**src/rtl/ks_pkg.sv**
```systemverilog
`default_nettype none
// ============================================================================
// Module      : ks_pkg
// Description : Shared constants, types and helpers for the Kogge-Stone
//               adder and subtractor family.
// Revision    : 1.0 - initial release
// ============================================================================
package ks_pkg;

    // Operand width used when a block is instantiated without overriding it.
    localparam int KS_NBITS_DEFAULT = 16;

    // Group generate/propagate pair at the default width.
    typedef struct packed {
        logic [KS_NBITS_DEFAULT-1:0] g;
        logic [KS_NBITS_DEFAULT-1:0] p;
    } ks_gp_t;

    // Number of prefix levels needed for n bits, i.e. log2(n).
    // n is expected to be a power of two.
    function automatic int ks_levels(input int n);
        int lvl;
        int span;
        lvl  = 0;
        span = 1;
        while (span < n) begin
            span = span * 2;
            lvl  = lvl + 1;
        end
        return lvl;
    endfunction

endpackage : ks_pkg
`default_nettype wire

```
**src/rtl/ks_prefix_level.sv**
```systemverilog
`default_nettype none
// ============================================================================
// Module      : ks_prefix_level
// Description : One Kogge-Stone prefix level. Every bit at or above SPAN
//               merges its group with the group SPAN positions below it;
//               lower bits already hold their full prefix and pass through.
// Revision    : 1.0 - initial release
// ============================================================================
module ks_prefix_level
    import ks_pkg::*;
#(
    parameter int NBITS = KS_NBITS_DEFAULT,
    parameter int SPAN  = 1
) (
    input  logic [NBITS-1:0] i_g,
    input  logic [NBITS-1:0] i_p,
    output logic [NBITS-1:0] o_g,
    output logic [NBITS-1:0] o_p
);

    // Per-bit black cell (combine) or buffer (pass-through).
    for (genvar i = 0; i < NBITS; i++) begin : g_bit
        if (i >= SPAN) begin : g_combine
            assign o_g[i] = i_g[i] | (i_p[i] & i_g[i-SPAN]);
            assign o_p[i] = i_p[i] & i_p[i-SPAN];
        end else begin : g_pass
            assign o_g[i] = i_g[i];
            assign o_p[i] = i_p[i];
        end
    end

endmodule : ks_prefix_level
`default_nettype wire

```
**src/rtl/kogge_stone_sub_pipe.sv**
```systemverilog
`default_nettype none
// ============================================================================
// Module      : kogge_stone_sub_pipe
// Description : Two-stage pipelined Kogge-Stone subtractor computing
//               a - b - borrow_in with borrow-out, signed overflow and zero
//               flags, behind a fully stallable valid/ready handshake.
// Revision    : 1.0 - initial release
// ============================================================================
module kogge_stone_sub_pipe
    import ks_pkg::*;
#(
    parameter int NBITS = KS_NBITS_DEFAULT
) (
    input  logic             clk,
    input  logic             rst,
    input  logic             in_valid,
    output logic             in_ready,
    input  logic [NBITS-1:0] a,
    input  logic [NBITS-1:0] b,
    input  logic             borrow_in,
    output logic             out_valid,
    input  logic             out_ready,
    output logic [NBITS-1:0] diff_out,
    output logic             borrow_out,
    output logic             overflow,
    output logic             zero
);

    // Level budget: the carry-in fold plus log2(NBITS) span levels. Stage 1
    // takes the first half (rounded up), which includes the fold.
    localparam int c_log2n     = ks_levels(NBITS);
    localparam int c_levels    = c_log2n + 1;
    localparam int c_s1_levels = (c_levels + 1) / 2;
    localparam int c_s1_spans  = c_s1_levels - 1;
    localparam int c_s2_spans  = c_log2n - c_s1_spans;

    // ------------------------------------------------------------------
    // Handshake
    // ------------------------------------------------------------------
    logic r_s1_valid;
    logic r_out_valid;
    logic w_adv1;
    logic w_adv2;

    assign w_adv2   = ~r_out_valid | out_ready;
    assign w_adv1   = ~r_s1_valid | w_adv2;
    assign in_ready = w_adv1;

    // ------------------------------------------------------------------
    // Stage 1: bit g/p on a + ~b, carry-in fold, first span levels
    // ------------------------------------------------------------------
    logic             w_cin;
    logic [NBITS-1:0] w_bit_g;
    logic [NBITS-1:0] w_bit_p;
    logic [NBITS-1:0] w_fold_g;
    logic [NBITS-1:0] w_fold_p;
    logic [NBITS-1:0] w_s1_g;
    logic [NBITS-1:0] w_s1_p;

    assign w_cin   = ~borrow_in;
    assign w_bit_g = a & ~b;
    assign w_bit_p = a ^ ~b;

    // Folding the carry-in into bit 0 makes every later group generate a
    // true carry out of that bit; bit 0's propagate is then consumed.
    assign w_fold_g = {w_bit_g[NBITS-1:1], w_bit_g[0] | (w_bit_p[0] & w_cin)};
    assign w_fold_p = {w_bit_p[NBITS-1:1], 1'b0};

    for (genvar k = 0; k < c_s1_spans; k++) begin : g_s1_level
        logic [NBITS-1:0] w_g_in;
        logic [NBITS-1:0] w_p_in;
        logic [NBITS-1:0] w_g;
        logic [NBITS-1:0] w_p;

        if (k == 0) begin : g_first
            assign w_g_in = w_fold_g;
            assign w_p_in = w_fold_p;
        end else begin : g_chain
            assign w_g_in = g_s1_level[k-1].w_g;
            assign w_p_in = g_s1_level[k-1].w_p;
        end

        ks_prefix_level #(
            .NBITS (NBITS),
            .SPAN  (1 << k)
        ) u_level (
            .i_g (w_g_in),
            .i_p (w_p_in),
            .o_g (w_g),
            .o_p (w_p)
        );
    end

    assign w_s1_g = g_s1_level[c_s1_spans-1].w_g;
    assign w_s1_p = g_s1_level[c_s1_spans-1].w_p;

    // Stage-1 pipeline registers
    logic [NBITS-1:0] r_s1_g;
    logic [NBITS-1:0] r_s1_p;
    logic [NBITS-1:0] r_s1_bit_p;
    logic             r_s1_cin;
    logic             r_s1_a_msb;
    logic             r_s1_b_msb;

    // Stage-1 valid: cleared on reset, follows in_valid when advancing.
    always_ff @(posedge clk) begin
        if (rst) begin
            r_s1_valid <= 1'b0;
        end else if (w_adv1) begin
            r_s1_valid <= in_valid;
        end
    end

    // Stage-1 data: only captured alongside a valid operand pair.
    always_ff @(posedge clk) begin
        if (w_adv1 && in_valid) begin
            r_s1_g     <= w_s1_g;
            r_s1_p     <= w_s1_p;
            r_s1_bit_p <= w_bit_p;
            r_s1_cin   <= w_cin;
            r_s1_a_msb <= a[NBITS-1];
            r_s1_b_msb <= b[NBITS-1];
        end
    end

    // ------------------------------------------------------------------
    // Stage 2: remaining span levels, sum and flags
    // ------------------------------------------------------------------
    logic [NBITS-1:0] w_grp_g;
    logic [NBITS-1:0] w_carry;
    logic [NBITS-1:0] w_diff;
    logic             w_cout;
    logic             w_ovf;
    logic             w_zero;

    for (genvar k = 0; k < c_s2_spans; k++) begin : g_s2_level
        logic [NBITS-1:0] w_g_in;
        logic [NBITS-1:0] w_p_in;
        logic [NBITS-1:0] w_g;
        logic [NBITS-1:0] w_p;

        if (k == 0) begin : g_first
            assign w_g_in = r_s1_g;
            assign w_p_in = r_s1_p;
        end else begin : g_chain
            assign w_g_in = g_s2_level[k-1].w_g;
            assign w_p_in = g_s2_level[k-1].w_p;
        end

        ks_prefix_level #(
            .NBITS (NBITS),
            .SPAN  (1 << (c_s1_spans + k))
        ) u_level (
            .i_g (w_g_in),
            .i_p (w_p_in),
            .o_g (w_g),
            .o_p (w_p)
        );
    end

    assign w_grp_g = g_s2_level[c_s2_spans-1].w_g;

    // Carry into bit i is the prefix generate of bit i-1; bit 0 sees the
    // raw carry-in.
    assign w_carry = {w_grp_g[NBITS-2:0], r_s1_cin};
    assign w_diff  = r_s1_bit_p ^ w_carry;
    assign w_cout  = w_grp_g[NBITS-1];
    assign w_ovf   = (r_s1_a_msb != r_s1_b_msb) & (w_diff[NBITS-1] != r_s1_a_msb);
    assign w_zero  = (w_diff == '0);

    // Output registers
    logic [NBITS-1:0] r_diff;
    logic             r_borrow;
    logic             r_ovf;
    logic             r_zero;

    // Output valid: cleared on reset, follows stage 1 when advancing.
    always_ff @(posedge clk) begin
        if (rst) begin
            r_out_valid <= 1'b0;
        end else if (w_adv2) begin
            r_out_valid <= r_s1_valid;
        end
    end

    // Output data: zeroed on reset, loaded only with a valid stage-1 result,
    // held otherwise so a stalled result stays stable.
    always_ff @(posedge clk) begin
        if (rst) begin
            r_diff   <= '0;
            r_borrow <= 1'b0;
            r_ovf    <= 1'b0;
            r_zero   <= 1'b0;
        end else if (w_adv2 && r_s1_valid) begin
            r_diff   <= w_diff;
            r_borrow <= ~w_cout;
            r_ovf    <= w_ovf;
            r_zero   <= w_zero;
        end
    end

    assign out_valid  = r_out_valid;
    assign diff_out   = r_diff;
    assign borrow_out = r_borrow;
    assign overflow   = r_ovf;
    assign zero       = r_zero;

endmodule : kogge_stone_sub_pipe
`default_nettype wire

```
**config.mk**
```make
export PLATFORM = asap7
export DESIGN_NAME = kogge_stone_sub_pipe
export DESIGN_NICKNAME = d
export VERILOG_FILES = /design/src/rtl/ks_pkg.sv /design/src/rtl/ks_prefix_level.sv /design/src/rtl/kogge_stone_sub_pipe.sv
export SDC_FILE = /design/constraint.sdc
export NUM_CORES = 1
export LEC_CHECK = 0
export BUFFER_PORTS_ARGS = -buffer_cell BUFx2_ASAP7_75t_R
export CORE_ASPECT_RATIO = 2
export CORE_UTILIZATION = 59
export CORNER = TC
export DETAILED_ROUTE_END_ITERATION = 8
export GPL_TIMING_DRIVEN = 0
export HOLD_SLACK_MARGIN = 2.0
export PLACE_DENSITY_LB_ADDON = 0.3
export SYNTH_ARGS = -nofsm -noshare
export SYNTH_HDL_FRONTEND = slang
export SYNTH_HIERARCHICAL = 1
export SYNTH_MINIMUM_KEEP_SIZE = 0
export SYNTH_SLANG_ARGS = --single-unit
```
**constraint.sdc**
```tcl
# times in ps, capacitances in fF
create_clock -name clk -period 290 [get_ports clk]
set_clock_uncertainty 10 [all_clocks]
set_input_delay 43.5 -clock clk [delete_from_list [all_inputs] [get_ports clk]]
set_output_delay 43.5 -clock clk [all_outputs]
set_load 2 [all_outputs]
```
==> run_results.csv, run 1 <==
group,metric,value,unit
worst_hold_path,hp-class,"input pin to flop",
final_layout,nNetsFinal,562,
floorplan,placeable_core_region,91.1,um^2
final_layout,growth_of_design_area_from_synthesis_to_finish,17.6,%
clock_tree,worst_skew_pair.late_latency,62,ps
timing,fin_tns_setup,0,ps
worst_setup_path,timing.critical_path.required,330,ps
global_routing,grt_first_pass_wirelength,1540,um
final_layout,num_antenna_cells,0,
clock_tree,resized_after_cts,0,
power,total_leakage_power,55.2,nW
timing,max_slew_margin,75.5,%
run_status,outcome,"finished clean",
power,power_per_cell_area,11800,mW/mm^2
worst_setup_path,critical_path.top_delay_family,"simple AND/OR/NAND/NOR gates",
worst_setup_path,critical-path-max-stage-delay,57,ps
floorplan,start_util,59.8,%
place,hpwlAfterDp,799,um
yosys,avgSynthCellArea,0.122,um^2
routing,routedWlPerCell,1.50,um
place,gp_congestion,0.562,
worst_setup_path,crit_buf_inv,1,
floorplan,die_area,137,um^2
timing,minimum_clock_period,285,ps
final_layout,final_cell_count_without_fillers,630,
worst_setup_path,cp.arrival,325,ps
place,dpl.cell_count,604,
worst_setup_path,setup_crit_start_kind,"flop",
routing,vias_per_cell,5.70,
worst_setup_path,critical_path.endpoint_type,"flop",
final_layout,postLayoutCellArea,64.1,um^2
power,vdd.ir_drop.worst,2.63,mV
worst_setup_path,critical_path_class,"flop to flop",
timing,worstMarginPinSlew,78.6,ps
global_routing,gr-total-overflow,0,
routing,drt_first_iter_violations,33,
routing,dr_total_vias,3590,
clock_tree,clk_transition_reported_paths,23,ps
timing,timing.final.hold_violations,0,
clock_tree,h-tree-depth,3,
routing,final_antenna_net_count,0,
global_routing,gr-usage-all-layers,9.00,%
timing,grt_setup_unrepaired,"no",
worst_setup_path,cp_common_cell,"AO21x2_ASAP7_75t_R",
place,numPortBuffers,57,
worst_setup_path,worstPathMaxFanout,3,
worst_setup_path,crit_slowest_cell,"DFFHQNx1_ASAP7_75t_R",
floorplan,number_of_core_rows,50,
final_layout,drive_above_1_share,55.1,%
yosys,yosys_warnings,36,
routing,remaining_drc_errors,0,
timing,setup_viol,0,
worst_setup_path,timing.critical_path.cells,"INVx1, AO21x2, AO21x2, XOR2x2, AND4x1, AND5x1, AO21x1",
yosys,synthCells,448,
timing,slew_limit_fails,0,
global_routing,grt_max_degree,12,
floorplan,die_width,8.80,um
global_routing,first_global_vias,3681,
clock_tree,cts_buffers,9,
routing,detail_route.wirelength,944,um
clock_tree,cts_sinks,68,
power,total_power,0.757,mW
routing,drt_pre_antenna_iters,3,
clock_tree,tritoncts,"done",
final_layout,final_core_utilization,70.3,%
job,drv_cap,0,
timing,layout_worst_path_cycle_share,98.4,%
final_layout,filler_cell_count,514,
clock_tree,root_buffer,"BUFx4_ASAP7_75t_R",
floorplan,die_y,15.6,um
clock_tree,clock_path_buffers,2,
floorplan,design.portCount,58,
timing,maxClockFrequency,3500,MHz
place,place_area,61.5,um^2
yosys,synth.cell_area,54.5,um^2
cells in the final DEF, fill, tap and decap left out:
cell type / instances
BUFx4_ASAP7_75t_R: 9
NOR3x1_ASAP7_75t_R: 1
OR2x2_ASAP7_75t_R: 1
BUFx10_ASAP7_75t_R: 1
DFFHQNx1_ASAP7_75t_R: 68
NOR2x1_ASAP7_75t_R: 48
NAND2x1_ASAP7_75t_R: 18
BUFx6f_ASAP7_75t_R: 4
OA211x2_ASAP7_75t_R: 18
AND5x1_ASAP7_75t_R: 1
AO21x1_ASAP7_75t_R: 23
AND3x1_ASAP7_75t_R: 2
OA21x2_ASAP7_75t_R: 2
MAJx2_ASAP7_75t_R: 1
AO21x2_ASAP7_75t_R: 73
XOR2x2_ASAP7_75t_R: 15
AND2x2_ASAP7_75t_R: 49
OR3x1_ASAP7_75t_R: 2
BUFx3_ASAP7_75t_R: 11
INVx1_ASAP7_75t_R: 70
INVx3_ASAP7_75t_R: 1
XNOR2x2_ASAP7_75t_R: 17
AND2x4_ASAP7_75t_R: 1
AOI21x1_ASAP7_75t_R: 1
BUFx12f_ASAP7_75t_R: 2
AND4x1_ASAP7_75t_R: 4
INVx5_ASAP7_75t_R: 1
BUFx2_ASAP7_75t_R: 82
BUFx4f_ASAP7_75t_R: 4
worst min-delay path, stage by stage:
cell,delay (ps)
BUFx2_ASAP7_75t_R,15
NOR2x1_ASAP7_75t_R,11
OA21x2_ASAP7_75t_R,24
layout make-up:
class / count / area [um^2] / area share (%)
multi-input cells: 277 / 28.5 / 44.4
flip-flops and latches: 68 / 19.8 / 30.9
repair buffers: 67 / 5.00 / 7.80
plain buffers: 32 / 3.09 / 4.82
inverters: 70 / 3.06 / 4.78
well taps: 100 / 2.92 / 4.55
clock buffers: 14 / 1.55 / 2.41
clock inverters: 2 / 0.175 / 0.273
path summary, 6_finish.rpt:
kind	from	end	slack (ps)	cells past startpoint
max reg2reg	g_s2_level[0].w_g_in[2]	zero	5	7
max	g_s2_level[0].w_g_in[2]	zero	5	7
min reg2reg	g_s2_level[0].w_p_in[15]	g_s2_level[0].w_p_in[15]	62	2
min	out_ready	out_valid	6	3
routing by layer:
metal / global-route usage (%) / up-vias / wire length [um]
M1: - / 1550 / -
M2: 15.2 / 1873 / 304
M3: 20.9 / 123 / 520
M4: 2.59 / 44 / 61
M5: 4.68 / 0 / 57
M6: 0 / 0 / 0
M7: 0 / - / 0
registers in the layout, summed over array words and instances (netlist names):
name and flops:
out_valid 1, borrow_out 1, r_s1_bit_p 16, r_s1_valid 1, overflow 1, r_s1_cin 1, g_s2_level.w_g_in 16, r_s1_a_msb 1
g_s2_level.w_p_in 12, r_s1_b_msb 1, zero 1, diff_out 16
stage by stage:
| stage | hold WS (ps) | setup WS, ps |
|---|---|---|
| 2_1_floorplan | 28.2 | 17.4 |
| 3_3_place_gp | 47.2 | -3.62 |
| 6_report | 6.16 | 4.54 |
| 5_1_grt | 3.62 | 0.239 |
| 4_1_cts | 4.77 | 0.980 |
| 3_5_place_dp | 48.2 | -3.08 |
report_power, final:
| part | switching [mW] | internal (mW) | total, mW |
|---|---|---|---|
| Clock | 0.0975 | 0.0956 | 0.193 |
| Combinational | 0.0972 | 0.132 | 0.229 |
| Sequential | 0.0194 | 0.316 | 0.336 |
| Total | 0.214 | 0.543 | 0.757 |
timing repair:
action / CTS / global route
endpoints found under the hold margin: 4 / 0
setup endpoints to repair: 1 / 1
setup buffers: 2 / 2
pin swaps: 0 / 1
hold buffers: 6 / 0
(Power assumes the default switching activity.)
==> run 2: changes to the inputs <==
CELL_PAD_IN_SITES_DETAIL_PLACEMENT = 1   (was default)
CELL_PAD_IN_SITES_GLOBAL_PLACEMENT = 1   (was default)
CORE_UTILIZATION = 46   (was 59)
==> run 2 against run 1 <==
Compared with the run above:
- via count about the same
- count of clock-buffer cells in the layout up 1
- maximum frequency about the same
- cell count up 2.9%
- sequential share of layout area down 0.63 points
- worst setup slack better by 0.063 ps
- critical path type unchanged
- highest routed layer unchanged
==> run_results.csv, run 2 (synthesized netlist as in run 1, its figures left out) <==
group,metric,value,unit
worst_setup_path,critical_path.endpoint_type,"flop",
routing,remaining_drc_errors,0,
timing,minimum_clock_period,285,ps
clock_tree,tritoncts,"done",
timing,worstMarginPinSlew,82.8,ps
worst_setup_path,timing.critical_path.cells,"INVx1, AO21x2, AO21x2, XOR2x2, AND4x1, AND5x1, AO21x1",
routing,drt_pre_antenna_iters,4,
floorplan,number_of_core_rows,56,
clock_tree,h-tree-depth,3,
global_routing,gr-total-overflow,0,
worst_setup_path,cp.arrival,327,ps
place,gp_congestion,0.544,
timing,setup_viol,0,
final_layout,ff_latch_area,19.8,um^2
timing,max_slew_margin,74.1,%
final_layout,most_common_cell_after_layout_fill_and_taps_aside,"BUFx2_ASAP7_75t_R",
timing,timing.final.ws_setup,4.61,ps
run_status,outcome,"finished clean",
routing,dr_total_vias,3591,
timing,grt_setup_unrepaired,"no",
job,drv_cap,0,
clock_tree,worst_skew_pair.late_latency,64,ps
final_layout,layout.cells.most_common_list,"BUFx2_ASAP7_75t_R (83), AO21x2_ASAP7_75t_R (73), DFFHQNx1_ASAP7_75t_R (68), INVx1_ASAP7_75t_R (67), AND2x2_ASAP7_75t_R (49)",
timing,timing.final.hold_violations,0,
place,numPortBuffers,57,
routing,vias_per_cell,5.54,
routing,routedWlPerCell,1.69,um
worst_setup_path,critical-path-max-stage-delay,59,ps
worst_hold_path,hp-class,"input pin to flop",
worst_setup_path,crit_buf_inv,1,
final_layout,multiInputGateArea,28.5,um^2
global_routing,gr-usage-all-layers,8.37,%
timing,slew_limit_fails,0,
place,dpl.cell_count,616,
floorplan,die_y,17.4,um
floorplan,die_area,169,um^2
worst_setup_path,critical_path.top_delay_family,"simple AND/OR/NAND/NOR gates",
worst_setup_path,crit_slowest_cell,"DFFHQNx1_ASAP7_75t_R",
worst_setup_path,cp_common_cell,"AO21x2_ASAP7_75t_R",
global_routing,grt_max_degree,12,
floorplan,design.portCount,58,
global_routing,first_global_vias,3794,
worst_setup_path,worstPathMaxFanout,2,
power,vdd.ir_drop.worst,2.60,mV
place,pre_cts_slack,-9.99,ps
routing,m3RoutedLength,667,um
routing,drt_first_iter_violations,52,
power,total_leakage_power,57.1,nW
worst_setup_path,timing.critical_path.required,331,ps
clock_tree,clk_transition_reported_paths,24,ps
routing,detail_route.wirelength,1090,um
final_layout,growth_of_design_area_from_synthesis_to_finish,20.0,%
worst_setup_path,critical_path_class,"flop to flop",
timing,maxClockFrequency,3500,MHz
floorplan,placeable_core_region,116,um^2
final_layout,num_antenna_cells,0,
clock_tree,cts_buffers,9,
routing,wire_length_on_m2,330,um
routing,final_antenna_net_count,0,
global_routing,grt_first_pass_wirelength,1740,um
floorplan,start_util,47.0,%
worst_setup_path,worst_r2r_path_depth,7,
floorplan,die_width,9.70,um
clock_tree,cts_sinks,68,
final_layout,final_cell_count_without_fillers,648,
place,hpwlAfterDp,922,um
final_layout,filler_cell_count,876,
worst_hold_path,worstHoldPathCells,3,
power,power_per_cell_area,12300,mW/mm^2
worst_setup_path,timing.critical_path.depth,7,
clock_tree,clock_path_buffers,2,
final_layout,nNetsFinal,568,
routing,wl_m4,47,um
timing,layout_worst_path_cycle_share,98.4,%
final_layout,drive_above_1_share,56.2,%
clock_tree,root_buffer,"BUFx4_ASAP7_75t_R",
worst_setup_path,setup_crit_start_kind,"flop",
## run 2: final cells by class
type | count | area share [%]
tap | 112 | 4.99
timing repair buffer | 73 | 8.36
multi-input combinational | 277 | 43.5
clock buffer | 15 | 3.23
inverter | 70 | 4.75
clock inverter | 1 | 0.111
buffer | 32 | 4.72
sequential | 68 | 30.3
## run 2: routing by layer
layer	part of all wire (%)	track usage [%]
M2	30	12.5
M3	61	21.6
M4	4.3	2.20
M5	4.2	3.70
M6	0	0
M7	0	0
## run 2: worst reg2reg max path: cells and delay by family (launching register included)
family | cells | stage delay [ps]
buf+inv | 1 | 16
simple gates | 2 | 77
flops | 1 | 59
xor+xnor | 1 | 38
compound gates | 3 | 75
## run 2: path summary, 6_finish.rpt
| check | slack, ps | start | endpoint |
|---|---|---|---|
| setup reg to reg | 5 | g_s2_level[0].w_g_in[8] | zero |
| setup / recovery | 5 | g_s2_level[0].w_g_in[8] | zero |
| hold / removal | 7 | out_ready | out_valid |
| hold reg to reg | 62 | g_s2_level[0].w_g_in[13] | g_s2_level[0].w_g_in[13] |
## run 2: per-stage QoR
stage | power [mW] | instance area [um^2] | util (%) | hold slack [ps] | setup TNS (ps)
final | 0.807 | 65.4 | 56.4 | 6.70 | 0
after global routing | 0.830 | 65.4 | 56.4 | 5.14 | 0
after CTS | 0.807 | 65.1 | 56.2 | 6.31 | 0
after detailed placement | 0.570 | 61.9 | 53.4 | 47.7 | -9.99
after global placement | 0.566 | 61.9 | 53.4 | 47.5 | -8.12
after floorplan | 0.528 | 54.5 | - | 28.2 | 0
## run 2: timing repair
| action | CTS | global route |
|---|---|---|
| hold endpoints to repair | 4 | 0 |
| setup endpoints to repair | 1 | 1 |
| pin swaps | 2 | 2 |
| setup buffers | 7 | 3 |
| hold buffers | 6 | 0 |
| resized for setup | 2 | 1 |
## run 2: report_power, final
part | switching, mW | leakage (nW) | total [mW] | internal [mW]
combinational | 0.0987 | 38.8 | 0.231 | 0.132
clock | 0.0992 | 2.92 | 0.240 | 0.141
sequential | 0.0196 | 15.4 | 0.336 | 0.316
total | 0.217 | 57.1 | 0.807 | 0.589
